<file path="src/rtl/dmem_arbiter.sv">
`default_nettype none
// ============================================================================
// Module   : dmem_arbiter
// Brief    : Shares one 64-bit data memory between the core (C) and a DMA/debug
//            loader (D) with round-robin arbitration and a bounded DMA lock.
// Revision : 1.0 - initial release
// ============================================================================
module dmem_arbiter #(
    parameter int unsigned RD_LAT    = 1,
    parameter int unsigned MAX_BURST = 4
) (
    input  logic        clk,
    input  logic        rst,
    input  logic        c_req,
    input  logic        c_we,
    input  logic [63:0] c_addr,
    input  logic [63:0] c_wdata,
    output logic        c_gnt,
    output logic        c_rvalid,
    output logic [63:0] c_rdata,
    input  logic        d_req,
    input  logic        d_we,
    input  logic [63:0] d_addr,
    input  logic [63:0] d_wdata,
    input  logic        d_lock,
    output logic        d_gnt,
    output logic        d_rvalid,
    output logic [63:0] d_rdata,
    output logic [63:0] mem_addr,
    output logic [63:0] mem_wdata,
    output logic        mem_wr,
    input  logic [63:0] mem_rdata,
    output logic        busy
);

    localparam logic [2:0] LAT_INIT  = 3'(RD_LAT - 1);
    localparam logic [3:0] BURST_MAX = 4'(MAX_BURST);

    typedef enum logic [0:0] {
        S_IDLE    = 1'b0,
        S_RD_WAIT = 1'b1
    } state_t;

    state_t      state_q, state_d;
    logic        owner_q, owner_d;
    logic        last_q, last_d;
    logic [2:0]  lat_cnt_q, lat_cnt_d;
    logic [3:0]  burst_cnt_q, burst_cnt_d;
    logic [63:0] addr_q, addr_d;
    logic [63:0] c_rdata_q, c_rdata_d;
    logic [63:0] d_rdata_q, d_rdata_d;
    logic        c_rvalid_q, c_rvalid_d;
    logic        d_rvalid_q, d_rvalid_d;
    logic        w_win;
    logic        w_we;

    // Winner select: 1 = D. D may keep the bus while locked, up to MAX_BURST grants.
    always_comb begin
        w_win = d_req;
        if (c_req && d_req) begin
            if (d_lock && last_q && (burst_cnt_q < BURST_MAX)) begin
                w_win = 1'b1;
            end else begin
                w_win = ~last_q;
            end
        end
    end

    always_comb begin
        state_d     = state_q;
        owner_d     = owner_q;
        last_d      = last_q;
        lat_cnt_d   = lat_cnt_q;
        burst_cnt_d = burst_cnt_q;
        addr_d      = addr_q;
        c_rdata_d   = c_rdata_q;
        d_rdata_d   = d_rdata_q;
        c_rvalid_d  = 1'b0;
        d_rvalid_d  = 1'b0;
        c_gnt       = 1'b0;
        d_gnt       = 1'b0;
        mem_addr    = 64'h0;
        mem_wdata   = 64'h0;
        mem_wr      = 1'b0;
        w_we        = w_win ? d_we : c_we;

        case (state_q)
            S_IDLE: begin
                if ((c_req || d_req) && !rst) begin
                    c_gnt       = ~w_win;
                    d_gnt       = w_win;
                    mem_addr    = w_win ? d_addr : c_addr;
                    mem_wdata   = w_win ? d_wdata : c_wdata;
                    mem_wr      = w_we;
                    last_d      = w_win;
                    burst_cnt_d = 4'h0;
                    if (w_win && c_req) begin
                        burst_cnt_d = (burst_cnt_q < BURST_MAX) ? burst_cnt_q + 4'h1 : burst_cnt_q;
                    end
                    if (!w_we) begin
                        addr_d    = w_win ? d_addr : c_addr;
                        owner_d   = w_win;
                        lat_cnt_d = LAT_INIT;
                        state_d   = S_RD_WAIT;
                    end
                end
            end
            S_RD_WAIT: begin
                mem_addr = addr_q;
                if (lat_cnt_q == 3'h0) begin
                    state_d = S_IDLE;
                    if (owner_q) begin
                        d_rdata_d  = mem_rdata;
                        d_rvalid_d = 1'b1;
                    end else begin
                        c_rdata_d  = mem_rdata;
                        c_rvalid_d = 1'b1;
                    end
                end else begin
                    lat_cnt_d = lat_cnt_q - 3'h1;
                end
            end
            default: state_d = S_IDLE;
        endcase
    end

    always_ff @(posedge clk or posedge rst) begin
        if (rst) begin
            state_q     <= S_IDLE;
            owner_q     <= 1'b0;
            last_q      <= 1'b1;
            lat_cnt_q   <= 3'h0;
            burst_cnt_q <= 4'h0;
            addr_q      <= 64'h0;
            c_rdata_q   <= 64'h0;
            d_rdata_q   <= 64'h0;
            c_rvalid_q  <= 1'b0;
            d_rvalid_q  <= 1'b0;
        end else begin
            state_q     <= state_d;
            owner_q     <= owner_d;
            last_q      <= last_d;
            lat_cnt_q   <= lat_cnt_d;
            burst_cnt_q <= burst_cnt_d;
            addr_q      <= addr_d;
            c_rdata_q   <= c_rdata_d;
            d_rdata_q   <= d_rdata_d;
            c_rvalid_q  <= c_rvalid_d;
            d_rvalid_q  <= d_rvalid_d;
        end
    end

    assign c_rdata  = c_rdata_q;
    assign d_rdata  = d_rdata_q;
    assign c_rvalid = c_rvalid_q;
    assign d_rvalid = d_rvalid_q;
    assign busy     = (state_q == S_RD_WAIT);

endmodule
`default_nettype wire

</file>
<file path="config.mk">
export PLATFORM = ihp-sg13g2
export DESIGN_NAME = dmem_arbiter
export DESIGN_NICKNAME = d
export VERILOG_FILES = /design/src/rtl/dmem_arbiter.sv
export SDC_FILE = /design/constraint.sdc
export NUM_CORES = 1
export LEC_CHECK = 0
export ABC_AREA = 1
export BUFFER_PORTS_ARGS = -buffer_cell sg13g2_buf_2
export CAP_MARGIN = 0
export CORE_UTILIZATION = 40
export DETAILED_ROUTE_END_ITERATION = 10
export GPL_TIMING_DRIVEN = 0
export PLACE_DENSITY = 0.72
export SYNTH_ARGS = -nofsm -noshare
export SYNTH_HDL_FRONTEND = slang
export SYNTH_SLANG_ARGS = --single-unit
</file>
<file path="constraint.sdc">
create_clock -name clk -period 6.4 [get_ports clk]
set_input_delay 0.64 -clock clk [delete_from_list [all_inputs] [get_ports clk]]
set_output_delay 0.64 -clock clk [all_outputs]
set_load 0.01 [all_outputs]
</file>
==> results of run 1 <==
==> how the worst max path moves through the flow <==
stage,end,slack [ns]
5_1_grt,mem_addr[45],3.42
3_5_place_dp,mem_addr[45],3.55
3_3_place_gp,d_rdata[51]$_DFFE_PP0P_,0.63
4_1_cts,mem_addr[45],3.54
2_1_floorplan,addr_q[0]$_DFFE_PP0P_,2.09
6_report,mem_wdata[48],3.58
==> sequential cells by signal (all words and copies together), names as in the netlist <==
name	cells
addr_q	64
c_rdata	64
d_rdata	64
burst_cnt_q	4
lat_cnt_q	3
busy	1
c_rvalid	1
d_rvalid	1
last_q	1
owner_q	1
==> worst register-to-register path: stages (launching register included) <==
cell,delay [ns]
sg13g2_dfrbpq_1,0.20
sg13g2_or2_1,0.12
sg13g2_buf_2,0.09
sg13g2_nor2_1,0.06
sg13g2_nand2_1,0.09
sg13g2_nor2b_1,0.08
sg13g2_buf_2,0.12
sg13g2_buf_8,0.09
sg13g2_buf_1,0.33
sg13g2_buf_8,0.17
sg13g2_buf_1,0.19
sg13g2_nor2_1,0.09
sg13g2_a21oi_1,0.08
==> routing by layer <==
layer / part of all wire (%) / track usage, % / wire length, um
Metal2: 46 / 29.5 / 30700
Metal5: 0.034 / 0 / 23
Metal4: 4.5 / 0.611 / 3050
Metal3: 50 / 23.7 / 33600
==> placed cells by master, fill, tap and decap left out, drive strengths merged <==
cell,synthesis,final
nor2,137,137
nand2b,64,64
buf,90,830
o21ai,260,260
nor3,1,1
nor2b,4,4
inv,135,136
a21o,1,1
or2,1,1
a21oi,135,135
nand3,5,5
nand2,206,206
dfrbpq,204,204
==> report_power, final <==
group	switching (mW)	internal, mW	total [mW]
Clock	0.379	0.690	1.07
Combinational	0.870	0.646	1.52
Sequential	0.182	2.45	2.64
==> cell families (layout without fill, tap and decap cells) <==
logic type | count (synthesis) | after routing
flops | 204 | 204
simple gates | 418 | 418
compound gates | 396 | 396
buf+inv | 225 | 966
==> cell type report <==
type,instances,area [um2]
fill,2553,19400
timing repair buffer,707,6200
sequential,204,9990
clock buffer,33,1390
buffer,90,1240
inverter,135,735
clock inverter,1,10.9
multi-input combinational,814,6790
==> metrics by stage <==
stage	hold WS [ns]	util [%]
after CTS	0.290	57.6
after detailed placement	0.281	54.6
after global placement	0.275	52.7
after floorplan	0.264	-
final	0.286	57.6
after global routing	0.301	57.6
==> results.md, run 1 <==
- Outcome: complete, no violations
- Worst path required time: 5.76 ns
- Mapped cell area: 18800 um2
- Number of maximum-capacitance constraint violations: 0
- Number of buffers inserted for hold repair after clock tree synthesis: 0
- Top cells by area, synth: sg13g2_dfrbpq_1, sg13g2_o21ai_1, sg13g2_nand2_1, sg13g2_a21oi_1, sg13g2_nor2_1
- CTS Buf Count: 31
- Die footprint: 63300 um2
- Slew Viols, Final: 0
- Post-Synthesis Net Count: 1570
- Worst Setup SP: d_lock
- Setup slack, reg-to-reg: 4.58 ns
- Routed Wire Length: 67400 um
- Final-report hold violation count: 0
- Worst-case headroom to the max-slew limit: 83.9%
- Violation count after the first detailed-route iteration: 760
- Commonest cells in the synthesized netlist: sg13g2_o21ai_1, sg13g2_dfrbpq_1, sg13g2_nand2_1, sg13g2_inv_1, sg13g2_a21oi_1
- Unrepaired setup endpoints after global routing: no
- Fin cells: 1984
- Die outline width: 252 um
- Hold Crit Class: flop to flop
- Maximum root-to-sink buffer count: 3
- Part of the cycle the worst path needs: 44.1%
- Portion of netlist area occupied by mux cells: 0%
- Sequential area share after synthesis: 53.3%
- Startpoint class of the critical path: primary input
- GPL Wtd Cong: 0.725
- Antenna-violating nets left: 0
- Post-route cell area: 26400 um2
- Fin nets: 2310
- Netlist cell types: 19
- DIE HEIGHT: 252 um
- Fraction of synthesized cell area in xor and xnor cells: 0%
- Dominant combinational cell family by area after synthesis: compound AO/OA/AOI/OAI gates
- Endpoint class of the critical path: output pin
- Tap cell count: 0
- Pleak: 1390 nW
- Simple-gate portion of the synthesized area: 17.0%
- Fin crit period: 2.82 ns
- Post-CTS repair timing setup buffer count: 0
- Skew final: 0.00705 ns
- Max incr delay on CP: 0.18 ns
- Slowest cell on crit path: sg13g2_buf_1
- Number of search-and-repair iterations in the first detailed-routing pass: 5
- Combined buffer and inverter count along the critical path: 8
- Buffers added on ports: 588
- Worst path arrival time: 2.18 ns
- Total number of placement rows: 56
- Wirelength per Cell: 34.0 um
- Number of placed instances with taps included: 1950
- Yosys reg bits: 204
- Number of max-fanout violations in the final report: 0
- CTS tree: built
- Yosys synthesis warning count: 1
- HP Start: addr_q[22]$_DFFE_PP0P_
- Fmax: 354 MHz
- Largest delay share family, worst path: buffers and inverters
- First-pass GRT wire length: 94400 um
- Cell depth of the worst hold path: 2
- Endpoint with the worst hold slack: addr_q[22]$_DFFE_PP0P_
- Initial Util: 41.0%
- Reg2Reg Depth: 12
- Total power of the final layout: 5.22 mW
- Worst path depth: 14
- Number of diodes: 0
- Power per cell area: 198 nW/um2
- Finish-stage setup viols: 0
- Dominant register cell in the synthesized netlist: sg13g2_dfrbpq_1
- Core Box Area: 45700 um2
- Number of clock sinks: 204
- Share of layout cells above drive strength 1: 35.6%
- Summed negative setup slack over all endpoints: 0 ns
- I/O pin cnt: 589
- VDD IR max: 0.00223 V
- Antenna violations before repair: 0
- Reg2Reg Launch Point: lat_cnt_q[0]$_DFFE_PP0P_
- Source-to-sink clock delay at the later pin of the worst-skew pair: 0.30 ns
- Worst slack at placement: 3.55 ns
- Post-Syn Area per Cell: 15.1 um2
- Residual DRC: 0
- Global-route total usage across every layer: 13.3%
- Buffer cell driving the clock tree root: sg13g2_buf_8
- Number of global-route vias before repair: 11800
- Largest area contributor in the synthesized netlist: sg13g2_dfrbpq_1
- Area delta synth->final: 40.5%
- Path type of the worst setup path: primary input to output pin
- Most repeated cell in the gate-level netlist after synthesis: sg13g2_o21ai_1
- Number of vias after detailed routing: 11500
- Pin count of the biggest net entering global routing: 9
- Via density per instance: 5.81
- Worst path setup slack after routing: 3.58 ns
- Worst-path clk slew: 0.02 ns
- CTS-repair resized insts: 0
- GR Overflow Total: 0
- Cell count after synthesis: 1243
- Compound-gate portion of the synthesized area: 19.2%
- List of cells traversed by the critical path: buf_2 > nand2_2 > nand3_1 > nand2_1 > buf_4 > inv_1 > nor2_2 > buf_8 > buf_1 > buf_4 > buf_1 > nand2_1 > o21ai_1 > buf_2
- Placed wire-length estimate after detailed placement: 57300 um
- Level count of the clock H-tree: 2
- Maximum fanout encountered on the critical timing path: 8
- Fraction of synthesized cell area taken by the top area cell type: 53.3%
- Worst-margin pin slew: 0.405 ns
- Reg-to-reg endpoint: d_rdata[45]$_DFFE_PP0P_
- Post-place instance area: 25000 um2
(Power assumes the default switching activity.)
==> run 2, diff against run 1 <==
--- a/config.mk
+++ b/config.mk
@@ -11,7 +11,7 @@
 export CORE_UTILIZATION = 40
 export DETAILED_ROUTE_END_ITERATION = 10
 export GPL_TIMING_DRIVEN = 0
-export PLACE_DENSITY = 0.72
+export PLACE_DENSITY = 0.75
 export SYNTH_ARGS = -nofsm -noshare
 export SYNTH_HDL_FRONTEND = slang
 export SYNTH_SLANG_ARGS = --single-unit
==> constraint.sdc (replaced) <==
create_clock -name clk -period 2.4 [get_ports clk]
set_input_delay 0.24 -clock clk [delete_from_list [all_inputs] [get_ports clk]]
set_output_delay 0.24 -clock clk [all_outputs]
set_load 0.01 [all_outputs]
==> run 2 against run 1 <==
Effect of this change:
- final area hardly changed
- via count about the same
- non-clock buffer count unchanged
- global-route usage grew 0.084 points
- combinational power rose to 2.7 times the previous value
- sequential power rose to 2.7 times the previous value
- total power grew to 2.7 times the previous value
- final cell count unchanged
- die area unchanged
- clock skew hardly changed
- worst setup slack lost 3.4 ns
- critical path type is now flop to output pin
- largest cell class unchanged
==> results.md, run 2 (synthesized netlist as in run 1, its figures left out) <==
- Fin nets: 2310 (unchanged)
- Antenna violations before repair: 0 (unchanged)
- CTS Buf Count: 31 (unchanged)
- First-pass GRT wire length: 95200 um (was 94400 um)
- Fin crit period: 2.23 ns
- Buffer cell driving the clock tree root: sg13g2_buf_8 (unchanged)
- Violation count after the first detailed-route iteration: 788 (was 760)
- Reg2Reg Depth: 12 (unchanged)
- Endpoint class of the critical path: output pin (unchanged)
- Number of vias after detailed routing: 11500 (about the same)
- Filler cell count: 2500 (was 2553)
- Global-route total usage across every layer: 13.4% (was 13.3%)
- Setup slack, reg-to-reg: 0.56 ns (was 4.58 ns)
- Pleak: 1410 nW (was 1390 nW)
- Placed wire-length estimate after detailed placement: 57600 um (was 57300 um)
- Area occupied by multi-input gates: 6790 um2 (unchanged)
- Outcome: complete, no violations (unchanged)
- Post-route cell area: 26400 um2 (about the same)
- Total power of the final layout: 13.9 mW (was 5.22 mW)
- HP Start: mem_rdata[21] (was addr_q[22]$_DFFE_PP0P_)
- Unrepaired setup endpoints after global routing: no (unchanged)
- Number of clock sinks: 204 (unchanged)
- Reg-to-reg endpoint: d_rdata[43]$_DFFE_PP0P_ (was d_rdata[45]$_DFFE_PP0P_)
- Post-place instance area: 25000 um2 (about the same)
- Residual DRC: 0 (unchanged)
- Reg2Reg Launch Point: lat_cnt_q[0]$_DFFE_PP0P_ (unchanged)
- CTS-repair resized insts: 0 (unchanged)
- Final core occ: 57.7% (was 57.6%)
- Path type of the worst setup path: flop to output pin (was primary input to output pin)
- Post-CTS repair timing setup buffer count: 0 (unchanged)
- Startpoint class of the critical path: flop (was primary input)
- Level count of the clock H-tree: 2 (unchanged)
- Most common cell after layout, fill and taps aside: sg13g2_buf_2 (unchanged)
- Wirelength per Cell: 34.2 um (was 34.0 um)
- Area delta synth->final: 40.5% (about the same)
- Number of global-route vias before repair: 11800 (about the same)
- Source-to-sink clock delay at the later pin of the worst-skew pair: 0.30 ns (about the same)
- Number of buffers inserted for hold repair after clock tree synthesis: 0 (unchanged)
- Maximum root-to-sink buffer count: 3 (unchanged)
- Fmax: 448 MHz
- Flip-flop and latch area: 9990 um2 (unchanged)
- Power per cell area: 529 nW/um2 (was 198 nW/um2)
- Worst-margin pin slew: 0.404 ns (was 0.405 ns)
- Tap cell count: 0 (unchanged)
- Skew final: 0.00682 ns (was 0.00705 ns)
- Pin count of the biggest net entering global routing: 9 (unchanged)
- Total number of placement rows: 56 (unchanged)
- GPL Wtd Cong: 0.733 (was 0.725)
- Worst path required time: 2.16 ns (was 5.76 ns)
- Number of max-fanout violations in the final report: 0 (unchanged)
- Commonest cells after routing, fill and taps aside: sg13g2_buf_2, sg13g2_o21ai_1, sg13g2_nand2_1, sg13g2_dfrbpq_1 (was sg13g2_buf_2, sg13g2_o21ai_1, sg13g2_nand2_1, sg13g2_dfrbpq_1, sg13g2_inv_1)
- CTS tree: built (unchanged)
- Initial Util: 41.0% (unchanged)
- Die footprint: 63300 um2 (unchanged)
- Worst-case headroom to the max-slew limit: 83.9% (about the same)
- VDD IR max: 0.0159 V (was 0.00223 V)
- Maximum fanout encountered on the critical timing path: 8 (unchanged)
- Number of search-and-repair iterations in the first detailed-routing pass: 5 (unchanged)
- Number of diodes: 0 (unchanged)
- Buffers added on ports: 588 (unchanged)
- GR Overflow Total: 0 (unchanged)
- Slew Viols, Final: 0 (unchanged)
- DIE HEIGHT: 252 um (unchanged)
- Final-report hold violation count: 0 (unchanged)
- Worst path arrival time: 1.99 ns (was 2.18 ns)
- Worst-path clk slew: 0.03 ns (was 0.02 ns)
- Hold Crit Class: primary input to flop (was flop to flop)
- Endpoint with the worst hold slack: c_rdata[21]$_DFFE_PP0P_ (was addr_q[22]$_DFFE_PP0P_)
- Number of maximum-capacitance constraint violations: 0 (unchanged)
- Die outline width: 252 um (unchanged)
- Part of the cycle the worst path needs: 93.0%
- Final-layout worst hold slack: 0.121 ns (was 0.286 ns)
- Share of layout cells above drive strength 1: 35.7% (was 35.6%)
- Worst Setup SP: burst_cnt_q[2]$_DFFE_PP0P_ (was d_lock)
- Routed Wire Length: 67800 um (was 67400 um)
- Cell depth of the worst hold path: 3 (was 2)
- I/O pin cnt: 589 (unchanged)
- Finish-stage setup viols: 0 (unchanged)
- Antenna-violating nets left: 0 (unchanged)
- Core Box Area: 45700 um2 (unchanged)
- Via density per instance: 5.81 (about the same)
==> run 2: worst max-delay path, stage by stage, from the launching register on <==
cell and delay (ns):
sg13g2_dfrbpq_1 0.18, sg13g2_nor2_2 0.09, sg13g2_nand2_2 0.06, sg13g2_nand3_1 0.05, sg13g2_nand2_1 0.05, sg13g2_buf_4 0.09, sg13g2_inv_1 0.06, sg13g2_nand2_1 0.08
sg13g2_buf_4 0.11, sg13g2_buf_1 0.19, sg13g2_buf_4 0.14, sg13g2_buf_1 0.15, sg13g2_o21ai_1 0.28, sg13g2_buf_2 0.16
==> run 2: routing by layer <==
layer   routed length [um]  GRT usage [%]  up-vias
Metal5                   4              0        -
Metal4                2760          0.817        2
Metal3               32500           23.0      371
Metal2               32500           30.6     5501
Metal1                   -              -     5649
==> run 2: layout make-up <==
class                      count  area share (%)
sequential                   204            37.9
multi-input combinational    814            25.8
buffer                        90            4.69
clock buffer                  33            5.27
clock inverter                 1          0.0413
timing repair buffer         707            23.5
inverter                     135            2.79
==> run 2: report_power, final <==
group | internal (mW) | switching (mW) | total [mW]
Sequential | 6.54 | 0.491 | 7.03
Clock | 1.84 | 1.00 | 2.84
Combinational | 1.72 | 2.35 | 4.07
==> run 2: how the worst max path moves through the flow <==
stage,slack (ns),cells after the start,end
2_1_floorplan,0.20,1,addr_q[0]$_DFFE_PP0P_
3_3_place_gp,-0.65,2,d_rdata[36]$_DFFE_PP0P_
3_5_place_dp,0.33,12,mem_addr[44]
4_1_cts,0.07,12,mem_addr[44]
5_1_grt,0.02,12,mem_addr[45]
6_report,0.17,13,mem_wdata[52]
==> run 2: through the flow <==
step / TNS (ns) / instances / worst slack [ns]
2_1_floorplan: 0 / 1243 / 0.197
3_3_place_gp: -112.95 / 1831 / -0.653
3_5_place_dp: 0 / 1950 / 0.331
4_1_cts: 0 / 1984 / 0.0718
5_1_grt: 0 / 1984 / 0.0202
6_report: 0 / 1984 / 0.168
==> run 3, diff against run 2 <==
--- a/config.mk
+++ b/config.mk
@@ -12,6 +12,7 @@
 export DETAILED_ROUTE_END_ITERATION = 10
 export GPL_TIMING_DRIVEN = 0
 export PLACE_DENSITY = 0.75
+export RECOVER_POWER = 100
 export SYNTH_ARGS = -nofsm -noshare
 export SYNTH_HDL_FRONTEND = slang
 export SYNTH_SLANG_ARGS = --single-unit
==> run 3 against run 2 <==
Effect of this change:
- non-clock buffer count stayed put
- wire length shrank 0.45%
- highest routed layer unchanged
- total power is 3.1% lower
- first-iteration DRC count increased by 4.2%
==> results.md, run 3 (synthesized netlist as in run 1, its figures left out) <==
- Outcome: complete, no violations (unchanged)
- CTS Buf Count: 31 (unchanged)
- GPL Wtd Cong: 0.733 (unchanged)
- Tap cell count: 0 (unchanged)
- Die footprint: 63300 um2 (unchanged)
- Number of maximum-capacitance constraint violations: 0 (unchanged)
- Worst-path clk slew: 0.03 ns (about the same)
- CTS tree: built (unchanged)
- DIE HEIGHT: 252 um (unchanged)
- Worst path depth: 13 (unchanged)
- Routed Wire Length: 67500 um (was 67800 um)
- VDD IR max: 0.0111 V (was 0.0159 V)
- Number of vias after detailed routing: 11600 (was 11500)
- Residual DRC: 0 (unchanged)
- Core Box Area: 45700 um2 (unchanged)
- Final core occ: 55.8% (was 57.7%)
- Global-route total usage across every layer: 13.4% (unchanged)
- First-pass GRT wire length: 95200 um (unchanged)
- Maximum root-to-sink buffer count: 3 (unchanged)
- Hold Crit Class: primary input to flop (unchanged)
- Worst-case headroom to the max-slew limit: 88.4% (was 83.9%)
- Commonest cells after routing, fill and taps aside: sg13g2_buf_1, sg13g2_buf_2, sg13g2_o21ai_1 (was sg13g2_buf_2, sg13g2_o21ai_1, sg13g2_nand2_1, sg13g2_dfrbpq_1)
- Startpoint class of the critical path: flop (unchanged)
- Placed wire-length estimate after detailed placement: 57600 um (unchanged)
- Highest-utilization routing layer at the global route stage: Metal2 (unchanged)
- Buffer cell driving the clock tree root: sg13g2_buf_8 (unchanged)
- Number of buffers inserted for hold repair after clock tree synthesis: 0 (unchanged)
- Violation count after the first detailed-route iteration: 821 (was 788)
- Number of diodes: 0 (unchanged)
- Post-CTS repair timing setup buffer count: 0 (unchanged)
- Endpoint class of the critical path: output pin (unchanged)
- Largest delay share family, worst path: buffers and inverters (unchanged)
- Wirelength per Cell: 34.0 um (was 34.2 um)
- Number of search-and-repair iterations in the first detailed-routing pass: 5 (unchanged)
- Power per cell area: 530 nW/um2 (was 529 nW/um2)
- Worst-margin pin slew: 0.292 ns (was 0.404 ns)
- Level count of the clock H-tree: 2 (unchanged)
- Slowest cell on crit path: sg13g2_o21ai_1 (unchanged)
- Number of global-route vias before repair: 11800 (unchanged)
- GR Metal3 Demand/Resource: 23.0% (unchanged)
- Cell depth of the worst hold path: 3 (unchanged)
- GR Overflow Total: 0 (unchanged)
- Fin nets: 2310 (unchanged)
- Maximum fanout encountered on the critical timing path: 8 (unchanged)
- Fin crit period: 2.24 ns (was 2.23 ns)
- Final-report hold violation count: 0 (unchanged)
- Share of layout cells above drive strength 1: 20.7% (was 35.7%)
- Skew final: 0.00492 ns (was 0.00682 ns)
- Worst path required time: 2.16 ns (about the same)
- Buffers added on ports: 588 (unchanged)
- Antenna violations before repair: 0 (unchanged)
- Number of placed instances with taps included: 1950 (unchanged)
- Antenna-violating nets left: 0 (unchanged)
- I/O pin cnt: 589 (unchanged)
- Pleak: 1410 nW (about the same)
- Total power of the final layout: 13.5 mW (was 13.9 mW)
- Path type of the worst setup path: flop to output pin (unchanged)
- Via density per instance: 5.83 (was 5.81)
- Number of max-fanout violations in the final report: 0 (unchanged)
- Worst path arrival time: 2.00 ns (was 1.99 ns)
- Reg2Reg Depth: 12 (unchanged)
- Part of the cycle the worst path needs: 93.5% (was 93.0%)
- Die outline width: 252 um (unchanged)
- CTS-repair resized insts: 0 (unchanged)
- Most common cell after layout, fill and taps aside: sg13g2_buf_1 (was sg13g2_buf_2)
- Area delta synth->final: 35.9% (was 40.5%)
- List of cells traversed by the critical path: nor2_2 > nand2_2 > nand3_1 > nand2_1 > buf_4 > inv_1 > nand2_1 > buf_4 > buf_1 > buf_4 > buf_1 > o21ai_1 > buf_1 (was nor2_2 > nand2_2 > nand3_1 > nand2_1 > buf_4 > inv_1 > nand2_1 > buf_4 > buf_1 > buf_4 > buf_1 > o21ai_1 > buf_2)
- Fmax: 446 MHz (was 448 MHz)
- Filler cell count: 2665 (was 2500)
- Combined buffer and inverter count along the critical path: 7 (unchanged)
- Finish-stage setup viols: 0 (unchanged)
- Routing usage on Metal2: 30.6% (unchanged)
- Max incr delay on CP: 0.29 ns (was 0.28 ns)
- Slew Viols, Final: 0 (unchanged)
- Source-to-sink clock delay at the later pin of the worst-skew pair: 0.30 ns (about the same)
- Total number of placement rows: 56 (unchanged)
- Metal4 usage: 0.817% (unchanged)
- Fin cells: 1984 (unchanged)
- Initial Util: 41.0% (unchanged)
- Pin count of the biggest net entering global routing: 9 (unchanged)
- Number of clock sinks: 204 (unchanged)
- Unrepaired setup endpoints after global routing: no (unchanged)
-- run 3: cell types whose count changed in the layout (fill, tap and decap cells not counted), moves of 2 or more --
cell                  before  now
sg13g2_buf_2             622  359
sg13g2_dlygate4sd3_1       0    2
sg13g2_buf_4              23    9
sg13g2_dlygate4sd2_1       0    2
sg13g2_buf_8              27    8
sg13g2_buf_1             130  422
-- run 3: layout make-up --
class / instances / area (um2) / area share (%)
Buffer: 90 / 822 / 3.22
Inverter: 135 / 737 / 2.89
Clock inverter: 1 / 10.9 / 0.0427
Multi-Input combinational cell: 814 / 6780 / 26.6
Timing Repair Buffer: 707 / 5760 / 22.6
Clock buffer: 33 / 1390 / 5.44
Sequential cell: 204 / 9990 / 39.2
-- run 3: metal layers --
metal	vias to the layer above	wire, um
Metal1	5648	-
Metal2	5509	32000
Metal3	395	32400
Metal4	11	2940
Metal5	-	68
-- run 3: final timing paths --
path | slack [ns] | to | start
min reg2reg | 0.29 | addr_q[55]$_DFFE_PP0P_ | addr_q[55]$_DFFE_PP0P_
min | 0.12 | c_rdata[21]$_DFFE_PP0P_ | mem_rdata[21]
max | 0.16 | mem_wdata[51] | burst_cnt_q[2]$_DFFE_PP0P_
max reg2reg | 0.36 | d_rdata[50]$_DFFE_PP0P_ | lat_cnt_q[0]$_DFFE_PP0P_
max in group asynchronous | 1.18 | d_rdata[58]$_DFFE_PP0P_ | rst
min in group asynchronous | 0.58 | busy$_DFF_PP0_ | rst
-- run 3: worst register-to-register path: cells and delay by family, from the launching register on --
family,cells,stage delay (ns)
compound gates,1,0.08
flops,1,0.20
buf+inv,6,1.21
simple gates,5,0.44
-- run 3: metrics by stage --
step                instance area [um2]  hold slack, ns  setup slack, ns  setup TNS [ns]
floorplan                         18800           0.264            0.197               0
global placement                  24100           0.276           -0.653         -112.95
detailed placement                25000           0.281            0.331               0
CTS                               26400           0.100           0.0718               0
global route                      25500          0.0974           0.0149               0
finish                            25500           0.122            0.156               0
-- run 3: power breakdown --
part,switching (mW),internal [mW]
registers,0.473,6.54
clock network,0.996,1.84
logic,2.31,1.34
